<file path="src/rtl/twiddle_addr_gen.sv">
// Twiddle ROM read sequencer for a radix-2 DIT FFT: one address per butterfly, all stages.
// Latency: Start sampled in IDLE -> first address valid on the next edge; then up to one address per cycle.
// Backpressure: Addr_ready low holds the current beat stable; Abort drops it on the next edge.
//
// Ports:
//   CLK, RST          clock (rising edge) and asynchronous active-high reset
//   Start, Abort      begin a sweep (IDLE only) / abandon the sweep in progress (RUN only)
//   Addr_ready        consumer accepts the current beat
//   Addr_valid        Address/Stage/Bfly_idx/Stage_last are valid
//   Address           twiddle exponent for (Stage, Bfly_idx), zero-extended
//   Stage, Bfly_idx   stage s and butterfly k of the current beat
//   Stage_last        current beat is the last butterfly of its stage
//   Busy, Done        sweep in progress / one-cycle pulse after the final transfer
module twiddle_addr_gen #(
  parameter int LOG2_NFFT  = 5,
  parameter int DATA_WIDTH = 16
) (
  input  logic                  CLK,
  input  logic                  RST,
  input  logic                  Start,
  input  logic                  Abort,
  input  logic                  Addr_ready,
  output logic                  Addr_valid,
  output logic [DATA_WIDTH-1:0] Address,
  output logic [LOG2_NFFT-1:0]  Stage,
  output logic [LOG2_NFFT-2:0]  Bfly_idx,
  output logic                  Stage_last,
  output logic                  Busy,
  output logic                  Done
);

  localparam int SW = LOG2_NFFT;
  localparam int KW = LOG2_NFFT - 1;
  localparam logic [KW-1:0] K_LAST = '1;                 // N/2-1
  localparam logic [SW-1:0] S_LAST = SW'(LOG2_NFFT - 1);

  typedef enum logic [1:0] {
    ST_IDLE = 2'd0,
    ST_RUN  = 2'd1,
    ST_DONE = 2'd2
  } state_t;

  state_t                  state_q, state_d;
  logic [SW-1:0]           s_q, s_d;
  logic [KW-1:0]           k_q, k_d;

  logic                    valid_q, valid_d;
  logic                    busy_q, busy_d;
  logic                    done_q, done_d;
  logic                    last_q, last_d;
  logic [DATA_WIDTH-1:0]   addr_q, addr_d;
  logic [SW-1:0]           stage_q, stage_d;
  logic [KW-1:0]           bfly_q, bfly_d;

  // Exponent for butterfly k of stage s: (k mod 2**s) scaled up so that
  // every stage indexes the same N/2-entry ROM.
  function automatic logic [KW-1:0] twiddle(input logic [SW-1:0] s, input logic [KW-1:0] k);
    logic [SW-1:0] mask;
    logic [KW-1:0] j;
    logic [SW-1:0] sh;
    mask = (SW'(1) << s) - SW'(1);
    j    = k & mask[KW-1:0];
    sh   = S_LAST - s;
    return j << sh;
  endfunction

  // State and output registers. Outputs are computed from next-state values
  // so every port comes straight from a flop.
  always_ff @(posedge CLK or posedge RST) begin
    if (RST) begin
      state_q <= ST_IDLE;
      s_q     <= '0;
      k_q     <= '0;
      valid_q <= 1'b0;
      busy_q  <= 1'b0;
      done_q  <= 1'b0;
      last_q  <= 1'b0;
      addr_q  <= '0;
      stage_q <= '0;
      bfly_q  <= '0;
    end else begin
      state_q <= state_d;
      s_q     <= s_d;
      k_q     <= k_d;
      valid_q <= valid_d;
      busy_q  <= busy_d;
      done_q  <= done_d;
      last_q  <= last_d;
      addr_q  <= addr_d;
      stage_q <= stage_d;
      bfly_q  <= bfly_d;
    end
  end

  // Next-state and counter advance. In RUN, valid is always high, so
  // Addr_ready alone marks a transfer.
  always_comb begin
    state_d = state_q;
    s_d     = s_q;
    k_d     = k_q;
    case (state_q)
      ST_IDLE: begin
        if (Start) begin
          state_d = ST_RUN;
          s_d     = '0;
          k_d     = '0;
        end
      end
      ST_RUN: begin
        if (Abort) begin
          state_d = ST_IDLE;
          s_d     = '0;
          k_d     = '0;
        end else if (Addr_ready) begin
          if (k_q == K_LAST) begin
            k_d = '0;
            if (s_q == S_LAST) begin
              state_d = ST_DONE;
              s_d     = '0;
            end else begin
              s_d = s_q + SW'(1);
            end
          end else begin
            k_d = k_q + KW'(1);
          end
        end
      end
      ST_DONE: begin
        state_d = ST_IDLE;
      end
      default: begin
        state_d = ST_IDLE;
        s_d     = '0;
        k_d     = '0;
      end
    endcase
  end

  // Output decode from the next state, registered above.
  always_comb begin
    valid_d = (state_d == ST_RUN);
    busy_d  = (state_d == ST_RUN);
    done_d  = (state_d == ST_DONE);
    last_d  = 1'b0;
    addr_d  = '0;
    stage_d = '0;
    bfly_d  = '0;
    if (state_d == ST_RUN) begin
      last_d  = (k_d == K_LAST);
      addr_d  = DATA_WIDTH'(twiddle(s_d, k_d));
      stage_d = s_d;
      bfly_d  = k_d;
    end
  end

  assign Addr_valid = valid_q;
  assign Busy       = busy_q;
  assign Done       = done_q;
  assign Stage_last = last_q;
  assign Address    = addr_q;
  assign Stage      = stage_q;
  assign Bfly_idx   = bfly_q;

endmodule
</file>
<file path="config.mk">
export PLATFORM = ihp-sg13g2
export DESIGN_NAME = twiddle_addr_gen
export DESIGN_NICKNAME = d
export VERILOG_FILES = /design/src/rtl/twiddle_addr_gen.sv
export SDC_FILE = /design/constraint.sdc
export NUM_CORES = 1
export LEC_CHECK = 0
export ABC_AREA = 1
export BUFFER_PORTS_ARGS = -buffer_cell sg13g2_buf_2
export CELL_PAD_IN_SITES_DETAIL_PLACEMENT = 1
export CELL_PAD_IN_SITES_GLOBAL_PLACEMENT = 1
export CORE_UTILIZATION = 37
export DETAILED_ROUTE_END_ITERATION = 16
export GPL_ROUTABILITY_DRIVEN = 1
export PLACE_DENSITY = 0.88
export SYNTH_ARGS = -nofsm -noshare
export SYNTH_HDL_FRONTEND = slang
export SYNTH_SLANG_ARGS = --single-unit
export TNS_END_PERCENT = 1
</file>
<file path="constraint.sdc">
create_clock -name CLK -period 2 [get_ports CLK]
set_clock_uncertainty 0.2 [all_clocks]
set_input_delay 0.5 -clock CLK [delete_from_list [all_inputs] [get_ports CLK]]
set_output_delay 0.5 -clock CLK [all_outputs]
set_load 0.005 [all_outputs]
</file>
# --- Yosys cells after proc, flatten, opt, wreduce, memory -nomap -nowiden ---
# Cells that the tools add are included.
# Widths: inputs -> output; s select.
totals:
  register_bits: 39
  latch_bits: 0
  mem_bits_rw: 0
  rom_bits: 0
  in_bits: 5
  memories: 0
classes:
  addsub: 4
  multipliers: 0
  div: 0
  n_lt_le_gt_ge: 0
  n_eq_ne: 7
  n_shift: 2
  mux: 21
  bitwise_logic: 1
  reduce_logical: 1
op_table:
  columns: ["cell", "n"]
  rows:
  - ["$mux 5", 6]
  - ["$mux 4", 6]
  - ["$pmux 5 s3", 1]
  - ["$pmux 4 s3", 1]
  - ["$mux 2", 5]
  - ["$eq 4x4->1 const B", 2]
  - ["$add 5x1->5 const B", 1]
  - ["$eq 5x3->1 const B", 1]
  - ["$shl 1x5->4 const A", 1]
  - ["$shl 4x5->4", 1]
  - ["$sub 3x5->5 const A", 1]
  - ["$add 4x1->4 const B", 1]
  - ["$and 4x4->4", 1]
  - ["$eq 2x1->1 const B", 2]
  - ["$eq 2x2->1 const B", 2]
  - ["$pmux 2 s2", 1]
  - ["$sub 4x2->4 const B", 1]
  - ["$logic_not 2->1", 1]
  - ["$mux 1", 1]

# --- Depth between registers and ports, before layout ---
# Gate-level depths: netlist (run 1).
depth:
  word_depth: 11
  ltp_mapped: 16
  depth_no_buf: 16

# --- Worst setup path after synthesis (run 1) ---
# No wires, ideal clock.
synth_timing:
  path_type: "input -> register"
  start: "input Addr_ready"
  end: "register addr_q[1] (netlist: Address[1])"
  setup_time_ns: 0.126
  t_arrival_ns: 1.662
  required_ns: 1.674
  setup_slack_ns: 0.012
  path_stages: 14
  n_path_buf: 0
  path_cell_list: "nand2_2 nor3_2 nand3_1 nor3_2 nand3_1 nand2_1 nor2b_1 nor2b_2 nand3_1 nand2_2 nand3_1 nor2_2 nor2_1 nor3_2"
synth_via:
  elab_chain_len: 8
synth_rtl:
  columns: ["element", "line", "source"]
  rows:
  - ["from (decl)", "22", "input logic Addr_ready,"]
  - ["$mux 5", "114", "end else if (Addr_ready) begin"]
  - ["$mux 5", "110", "if (Abort) begin"]
  - ["$pmux 5 s3", "101", "case (state_q)"]
  - ["$shl 1x5->4", "61", "mask = (SW'(1) << s) - SW'(1);"]
  - ["$sub 4x2->4", "61", null]
  - ["$and 4x4->4", "62", "j = k & mask[KW-1:0];"]
  - ["$shl 4x5->4", "64", "return j << sh;"]
  - ["$mux 4 (*)", "148", "if (state_d == ST_RUN) begin"]
  - ["named net addr_d[1]", "51", "logic [DATA_WIDTH-1:0] addr_q, addr_d;"]
  - ["to (signal assigned)", "89", "addr_q <= addr_d;"]
  - ["to (decl)", "51", null]
# The timed path passes the listed nets; every way through them passes the cells marked *.

# --- Final worst setup path (run 1) ---
layout_timing:
  start: "input Addr_ready"
  end: "register addr_q[2] (netlist: Address[2])"
# Same word-level chain as after synthesis.

==> impl_metrics.yaml, run 1 <==
status:
  status: "complete, but fails checks"
  violations: "negative setup slack"
grt:
  track_usage_pct: 5.002
  grt_pass1_vias: 1136
  grt_max_degree: 9
  grt-ovfl-total: 0
  antenna_found_initial: 0
  grt_first_pass_wirelength_um: 6948
worst_setup_path:
  cp_data_arrival_time_ns: 1.89
  critPathKind: "input pin to register"
  crit_path_max_fanout: 5
  required_ns: 1.87
  crit_path_end_kind: "register"
  start_kind: "input pin"
timing:
  timing.final.ws_setup_ns: -0.02340
  finalHoldViolCount: 0
  rsz0062_at_grt: "true"
  tightest_slew_ns: 0.2221
  setup_viol: 3
  slew_headroom_pct: 91.14
  slew_violations: 0
  period_needed_ns: 2.023
  drv_fanout: 0
  maxClockFrequency_ghz: 0.4942
  finalCritPeriodShare_pct: 101.2
cells_and_area:
  antenna_cells: 0
  drive_above_1_share_pct: 24.30
  finalNetCount: 218
  syn2layout_area_growth_pct: 23.14
  layout.cells.non_filler: 214
drt:
  dr_wl_metal4_um: 34
  dr_wl_metal3_um: 1731
  avgViaCountPerCell: 5.009
  antenna_left: 0
  via_count: 1072
  drt-metal2-wl_um: 2782
  first_iter_violations: 52
  drc: 0
  drt_first_pass_iters: 4
  post_drt_wl_per_cell_um: 21.25
  routed_wl_um: 4548
clock_tree:
  cts_tree: "built"
  root_buffer: "buf_4"
  clk_pin_slew_worst_paths_ns: 0.05
  ctsHtreeMaxLevel: 2
  clock_sinks: 25
  clockBufferDepth: 2
  clk_latency_ns: 0.19
  hold_buffers: 0
  cts_buffers: 5
logic_synthesis:
  synth_cells: 152
  yosys_warnings: 1
  ys_top_cells_by_count: "25 x dfrbpq_1, 23 x nand2_1, 17 x inv_1, 17 x nor2_1, 13 x buf_1"
  synth_top_area_cell: "dfrbpq_1"
  yosysMostFrequentCell: "dfrbpq_1"
  synth_area_um2: 2321
  avgSynthCellArea_um2: 15.27
  synthTopCellsByArea: "dfrbpq_1 53%, nand2_1 7.2%, nor2_1 5.3%"
  netlist.area_leader.share_pct: 52.78
  ys_ff_latch: 25
  synth.distinct_cells: 21
  ys_seq_area_share_pct: 52.78
  ys.flop_type: "dfrbpq_1"
min_path:
  hold_path.class: "register to register"
power:
  ir_drop_v: 0.002234
  p_leak_nw: 179.4
  p_total_mw: 0.9370
  p_per_area_nw_per_um2: 327.9
floorplanning:
  die_w_um: 114.2
  ios: 34
  die_height_um: 114.2
  tap_cells: 0
  std_cell_rows: 20
  dieArea_um2: 13040
  core_region_area_um2: 5951
  start_util_pct: 38.99
place:
  place_hpwl_um: 3789
  gp_congestion: 0.4715
  portBuffers: 21
  placed_cells: 204
  post-place-ws_ns: -0.1889
run:
  cap_violations: 0
where the power goes:
| part | total (mW) | switching (mW) | internal (mW) |
|---|---|---|---|
| combinational | 0.0516 | 0.0346 | 0.0170 |
| clock | 0.197 | 0.100 | 0.0967 |
| sequential | 0.689 | 0.00385 | 0.685 |
| total | 0.937 | 0.139 | 0.798 |
final cells by class:
class | instances | area [um^2]
clock buffers | 5 | 72.58
clock inverters | 3 | 16.33
fillers | 450 | 3094
inverters | 18 | 99.79
multi-input cells | 95 | 912.6
flip-flops and latches | 25 | 1225
tie cells | 12 | 87.09
repair buffers | 56 | 444.5
kinds of logic (layout without fill, tap and decap cells):
logic type                count (synthesis)  after routing  synth area share (%)
DFF                                      25             25                 52.78
xor gates and xnor gates                  1              1                0.6255
other                                     1             12                0.3127
AOI/OAI and AO/OA                        10             10                 4.378
and+or+nand+nor                          84             84                 33.54
buffers and inverters                    31             82                 8.366
critical path, stage by stage:
cell	delay, ns
buf_2	0.06
nand2_2	0.05
nor3_2	0.08
nand3_1	0.15
nor3_2	0.21
nand3_1	0.14
nand2_1	0.05
nor2b_1	0.05
nor2b_2	0.08
nand3_1	0.11
nand2_2	0.08
nand3_1	0.13
nand2_1	0.06
nand2_1	0.05
a21oi_1	0.08
final timing paths:
check	start	slack [ns]	to	cells after the start
min in group asynchronous	RST	0.42	Address[2]	2
max	Addr_ready	-0.02	Address[2]	15
max reg2reg	k_q[0]	0.13	Address[2]	14
max in group asynchronous	RST	0.89	Stage[0]	3
min reg2reg	k_q[2]	0.14	Bfly_idx[2]	2
min	k_q[2]	0.14	Bfly_idx[2]	2
flip-flops by register name, summed over array words and instances (netlist names):
register    cells
state_q         2
Bfly_idx        4
k_q             4
Stage           5
Address         4
Stage_last      1
s_q             5
metrics by stage:
stage               hold WS (ns)  setup TNS [ns]  cell area (um^2)  utilization [%]
CTS                       0.1433               0              2825            47.47
global route              0.1631         -0.4843              2858            48.02
global placement          0.1285         -0.4766              2736            45.98
floorplan                 0.1031               0              2400                -
detailed placement        0.1261         -0.6890              2736            45.98
finish                    0.1383        -0.05289              2858            48.02
per-layer routing:
metal	global-route usage (%)	vias up	part of all wire (%)
Metal5	0	-	0
Metal4	0	0	0.75
Metal3	7.058	8	38
Metal2	13.77	459	61
Metal1	-	605	-
cell usage in the layout (no fill, tap or decap):
| cell | n |
|---|---|
| nand4_1 | 4 |
| buf_2 | 21 |
| inv_1 | 20 |
| nor2_2 | 6 |
| tielo | 12 |
| nor2b_1 | 2 |
| nand2_2 | 9 |
| a21o_1 | 3 |
| nor2_1 | 16 |
| nand3_1 | 8 |
| xnor2_1 | 1 |
| nor4_2 | 1 |
| a21oi_1 | 6 |
| inv_2 | 1 |
| o21ai_1 | 1 |
| buf_1 | 35 |
| nand2_1 | 22 |
| nor3_2 | 5 |
| dfrbpq_1 | 25 |
| nor2b_2 | 4 |
| buf_4 | 5 |
| and4_1 | 1 |
| nor3_1 | 6 |
repair_timing:
action / CTS / global route
setup buffers: 0 / 2
endpoints found under the setup margin: 0 / 4
gates resized for setup: 0 / 3
Note: power is estimated with default switching activity, not from simulation.
==> run 2: changes to the inputs <==
--- a/config.mk
+++ b/config.mk
@@ -12,7 +12,8 @@
 export CORE_UTILIZATION = 37
 export DETAILED_ROUTE_END_ITERATION = 16
 export GPL_ROUTABILITY_DRIVEN = 1
-export PLACE_DENSITY = 0.88
+export MAX_ROUTING_LAYER = Metal4
+export PLACE_DENSITY_LB_ADDON = 0.15
 export SYNTH_ARGS = -nofsm -noshare
 export SYNTH_HDL_FRONTEND = slang
 export SYNTH_SLANG_ARGS = --single-unit
==> run 2 against run 1 <==
Net effect:
- the flow still finishes with violations (negative setup slack)
- first-iteration DRC count rose by 37%
- final cell count rose by 2.3%
- global-route usage grew 2.3 points
- register-to-register slack lost 0.02 ns
- wire length grew 5.4%
- clock power about the same
- hold slack better by 0.022 ns
- clock-buffer cell count did not move
- design area increased by 1.7%
- combinational power increased by 4%
- largest cell class unchanged
- largest power group unchanged
==> impl_metrics.yaml, run 2 (synthesis gave the netlist of run 1 again) <==
floorplanning:
  core_region_area_um2: 5951
  ios: 34
  std_cell_rows: 20
  start_util_pct: 38.99
  dieArea_um2: 13040
  tap_cells: 0
  die_w_um: 114.2
  die_height_um: 114.2
grt:
  antenna_found_initial: 0
  grt_max_degree: 9
  grt-ovfl-total: 0
  grt_pass1_vias: 1172
  track_usage_pct: 7.301
  grt_first_pass_wirelength_um: 7437
timing:
  period_needed_ns: 2.045
  drv_fanout: 0
  slew_violations: 0
  tightest_slew_ns: 0.2198
  maxClockFrequency_ghz: 0.4890
  setup_viol: 3
  rsz0062_at_grt: "true"
  finalHoldViolCount: 0
  slew_headroom_pct: 91.23
  finalCritPeriodShare_pct: 102.3
  timing.final.ws_setup_ns: -0.04511
min_path:
  hold_path.class: "register to register"
clock_tree:
  clock_sinks: 25
  cts_tree: "built"
  clockBufferDepth: 2
  clk_latency_ns: 0.19
  root_buffer: "buf_4"
  clk_pin_slew_worst_paths_ns: 0.04
  hold_buffers: 0
  cts_buffers: 5
  ctsHtreeMaxLevel: 2
status:
  status: "complete, but fails checks"
  violations: "negative setup slack"
worst_setup_path:
  required_ns: 1.88
  crit_path_end_kind: "register"
  start_kind: "input pin"
  crit_path_max_fanout: 4
  critPathKind: "input pin to register"
  cp_data_arrival_time_ns: 1.93
drt:
  antenna_left: 0
  avgViaCountPerCell: 5.078
  post_drt_wl_per_cell_um: 21.89
  drc: 0
  via_count: 1112
  routed_wl_um: 4795
  drt_first_pass_iters: 4
  first_iter_violations: 71
power:
  ir_drop_v: 0.002802
  p_per_area_nw_per_um2: 324.1
  p_leak_nw: 178.3
place:
  portBuffers: 21
  place_hpwl_um: 3934
  post-place-ws_ns: -0.2310
  gp_congestion: 0.5743
cells_and_area:
  syn2layout_area_growth_pct: 25.18
  finalNetCount: 223
  antenna_cells: 0
  drive_above_1_share_pct: 25.57
  utilization_pct: 48.81
  final_cell_mix: "39 x buf_1, 25 x dfrbpq_1, 22 x nand2_1, 22 x buf_2, 20 x inv_1"
  final_common_cell: "buf_1"
run:
  cap_violations: 0
[run 2: changes by cell type in the layout (fill, tap and decap cells not counted)]
cell	before	now
nor2b_1	2	1
buf_1	35	39
nor4_1	0	1
nor4_2	1	0
nor2b_2	4	5
a21oi_2	0	3
buf_2	21	22
a21oi_1	6	3
[run 2: what timing repair did]
action	in CTS	in global routing
setup buffers	5	1
resized for setup	1	5
endpoints found under the setup margin	2	4
pin swaps	2	5
[run 2: critical path: stages]
cell     delay (ns)
buf_2          0.06
nand2_2        0.06
nor3_2         0.10
nand3_1        0.14
buf_1          0.11
nor3_2         0.12
nand2_1        0.11
nand2_1        0.07
nor2_2         0.05
nor2b_2        0.08
inv_1          0.07
nor3_1         0.19
nor2_1         0.08
a21oi_2        0.06
nand2_1        0.06
nand2_1        0.04
nor2_1         0.04
[run 2: final cells by class]
cell class | instances | area (um^2)
clock buffer | 5 | 72.58
tie | 12 | 87.09
inverter | 18 | 99.79
sequential | 25 | 1225
clock inverter | 3 | 16.33
multi-input combinational | 95 | 921.7
fill | 442 | 3046
timing repair buffer | 61 | 482.6
[run 2: power by group]
group,internal (mW),total [mW],switching (mW)
logic,0.0170,0.0535,0.0365
clock network,0.0967,0.200,0.103
registers,0.684,0.689,0.00411
[run 2: metrics by stage]
step                      instances  power (mW)  TNS, ns  hold slack, ns  instance area (um^2)
after global routing            219      0.9775  -0.6298          0.1825                  2905
after floorplan                 163      0.7296        0          0.1031                  2400
final                           219      0.9415  -0.1167          0.1605                  2905
after global placement          205      0.7474  -0.4243          0.1276                  2745
after detailed placement        205      0.7499  -0.7436          0.1399                  2745
after CTS                       218      0.9489        0          0.1589                  2874
[run 2: final timing paths]
check	start	to	slack (ns)	cells after the start
max in group asynchronous	RST	k_q[2]	0.86	3
min in group asynchronous	RST	k_q[1]	0.45	2
setup / recovery	Addr_ready	Address[3]	-0.05	17
setup reg to reg	k_q[1]	Address[3]	0.11	16
hold / removal	k_q[2]	Bfly_idx[2]	0.16	2
hold reg to reg	k_q[2]	Bfly_idx[2]	0.16	2
[run 2: layer usage]
layer,vias to the layer above,global-route usage [%],wire length (um)
Metal5,-,-,0
Metal4,0,0,34
Metal3,13,7.710,1857
Metal2,483,14.07,2904
Metal1,616,-,-
==> run 3: changes to the inputs <==
--- a/config.mk
+++ b/config.mk
@@ -5,14 +5,14 @@
 export SDC_FILE = /design/constraint.sdc
 export NUM_CORES = 1
 export LEC_CHECK = 0
-export ABC_AREA = 1
+export ABC_AREA = 0
 export BUFFER_PORTS_ARGS = -buffer_cell sg13g2_buf_2
 export CELL_PAD_IN_SITES_DETAIL_PLACEMENT = 1
 export CELL_PAD_IN_SITES_GLOBAL_PLACEMENT = 1
-export CORE_UTILIZATION = 37
+export CORE_UTILIZATION = 38
+export CTS_BUF_LIST = sg13g2_buf_16
 export DETAILED_ROUTE_END_ITERATION = 16
 export GPL_ROUTABILITY_DRIVEN = 1
-export MAX_ROUTING_LAYER = Metal4
 export PLACE_DENSITY_LB_ADDON = 0.15
 export SYNTH_ARGS = -nofsm -noshare
 export SYNTH_HDL_FRONTEND = slang
==> run 3 against run 2 <==
Net effect:
- the flow now finishes without violations
- synthesized cell count grew 9.9%
- worst setup slack better by 0.087 ns
- power rose by 36%
- global-route usage decreased by 1.3 points
- register-to-register slack better by 0.10 ns
- combinational power is 39% higher
- wire length grew 24%
- clock-buffer cell count stayed put
- non-clock buffer count rose by 14
- via count is 23% higher
- first-iteration DRC count rose by 4.2%
- design area grew 16%
- highest routed layer unchanged
==> impl_metrics.yaml, run 3 <==
clock_tree:
  ctsHtreeMaxLevel: 2
  clockBufferDepth: 2
  cts_buffers: 5
  clk_pin_slew_worst_paths_ns: 0.02
  cts_tree: "built"
  clock_sinks: 25
  clk_latency_ns: 0.13
  root_buffer: "buf_16"
logic_synthesis:
  ys_top_cells_by_count: "25 x dfrbpq_1, 16 x buf_1, 14 x nor2_1"
  netlist.area_leader.share_pct: 47.04
  synth.distinct_cells: 32
  ys.flop_type: "dfrbpq_1"
  avgSynthCellArea_um2: 15.59
  synth_cells: 167
  ys_ff_latch: 25
  synthTopCellsByArea: "dfrbpq_1 47%, a21oi_1 4.5%, buf_1 4.5%"
  ys_seq_area_share_pct: 47.04
  yosys_warnings: 1
  synth_area_um2: 2604
  yosysMostFrequentCell: "dfrbpq_1"
  synth_top_area_cell: "dfrbpq_1"
worst_setup_path:
  start_kind: "input pin"
  reg2regPathDepth: 10
  crit_path_max_fanout: 4
  r2r_setup_slack_ns: 0.21
  r2r-end: "Address[3]"
  cp_data_arrival_time_ns: 1.77
  crit_path_end_kind: "register"
  r2r_start: "k_q[0]"
  critPathLaunch: "Addr_ready"
  required_ns: 1.81
  critPathKind: "input pin to register"
  critical_path.endpoint: "Address[3]"
timing:
  timing.final.ws_setup_ns: 0.04208
  finalHoldViolCount: 0
  whs_ns: 0.1516
  setup_viol: 0
  maxClockFrequency_ghz: 0.5107
  period_needed_ns: 1.958
  finalCritPeriodShare_pct: 97.90
  slew_violations: 0
  tightest_slew_ns: 0.2587
  slew_headroom_pct: 89.68
  drv_fanout: 0
cells_and_area:
  syn2layout_area_growth_pct: 29.13
  final_common_cell: "buf_1"
  final_cell_mix: "45 x buf_1, 28 x buf_2, 25 x dfrbpq_1"
  stdcell_area_um2: 3362
  layout.cells.non_filler: 241
  drive_above_1_share_pct: 17.01
  antenna_cells: 0
  finalNetCount: 245
drt:
  antenna_left: 0
  drt-metal2-wl_um: 3268
  dr_wl_metal3_um: 2308
  drt_first_pass_iters: 4
  dr_wl_metal4_um: 349
  drc: 0
  first_iter_violations: 74
  via_count: 1363
  avgViaCountPerCell: 5.656
  post_drt_wl_per_cell_um: 24.59
  routed_wl_um: 5926
status:
  status: "finished, final reports clean"
floorplanning:
  std_cell_rows: 21
  start_util_pct: 39.96
  tap_cells: 0
  die_w_um: 117.8
  ios: 34
  dieArea_um2: 13870
  die_height_um: 117.8
  core_region_area_um2: 6516
power:
  p_per_area_nw_per_um2: 381.3
  ir_drop_v: 0.001577
  p_leak_nw: 189.0
grt:
  grt_first_pass_wirelength_um: 9158
  antenna_found_initial: 0
  grt-ovfl-total: 0
  grt_pass1_vias: 1382
  track_usage_pct: 5.977
  grt_max_degree: 9
place:
  gp_congestion: 0.5167
  placed_cells: 222
  portBuffers: 21
  place_hpwl_um: 4682
  post-place-ws_ns: -0.08998
  place_area_um2: 3028
min_path:
  holdPathStages: 1
  hold_path.class: "register to register"
run:
  cap_violations: 0
==> run 3: cell families (layout without fill, tap and decap cells) <==
kind of cell    count (synthesis)  count (layout)  synth area share (%)
other cells                     1              12                0.2788
compound gates                 30              30                 11.22
xor+xnor                        6               6                 3.345
flops                          25              25                 47.04
buf+inv                        31              94                 9.129
simple gates                   70              70                 26.06
mux                             4               4                 2.927
==> run 3: worst max-delay path: stages <==
cell and delay, ns:
buf_2 0.06, buf_1 0.07, and4_1 0.16, nand2_2 0.09
a21o_1 0.15, a22oi_1 0.17, buf_1 0.13, nand2b_1 0.09
buf_1 0.09, nand2b_1 0.06, nand4_1 0.05, and4_1 0.15
==> run 3: cell type report <==
| class | count | area [um^2] |
|---|---|---|
| Clock inverter | 3 | 16.33 |
| Tie cell | 12 | 87.09 |
| Clock buffer | 5 | 226.8 |
| Multi-Input combinational cell | 110 | 1138 |
| Sequential cell | 25 | 1225 |
| Timing Repair Buffer | 75 | 609.6 |
| Inverter | 11 | 59.88 |
| Fill cell | 469 | 3153 |
==> run 3: timing repair <==
item	4_1_cts	5_1_grt
hold buffers	0	0
setup buffers	0	11
setup endpoints to repair	0	3
resized for setup	0	5
==> run 3: worst min-delay path by stage <==
stage	end	startpoint	slack (ns)
global route	s_q[4]	s_q[4]	0.17
global placement	s_q[4]	s_q[4]	0.13
floorplan	s_q[4]	s_q[4]	0.11
CTS	s_q[4]	s_q[4]	0.15
finish	s_q[4]	s_q[4]	0.15
detailed placement	s_q[4]	s_q[4]	0.14
==> run 3: per-stage QoR <==
| stage | TNS (ns) | utilization, % | total power, mW |
|---|---|---|---|
| 4_1_cts | 0 | 50.21 | 1.292 |
| 3_5_place_dp | -0.2170 | 46.48 | 0.7725 |
| 5_1_grt | -0.09870 | 51.60 | 1.323 |
| 6_report | 0 | 51.60 | 1.282 |
| 3_3_place_gp | -0.1695 | 46.48 | 0.7701 |
| 2_1_floorplan | 0 | - | 0.7418 |
==> run 3: layer usage <==
metal   vias to the layer above  GRT usage, %  part of all wire, %
Metal1                      717             -                    -
Metal2                      593         16.33                   55
Metal3                       53         8.380                   39
Metal4                        0        0.2744                  5.9
Metal5                        -             0                    0
==> run 3: report_power, final <==
part	internal (mW)	switching (mW)	total [mW]
Combinational	0.0291	0.0453	0.0744
Clock	0.368	0.145	0.513
Sequential	0.688	0.00594	0.694
Total	1.09	0.196	1.28
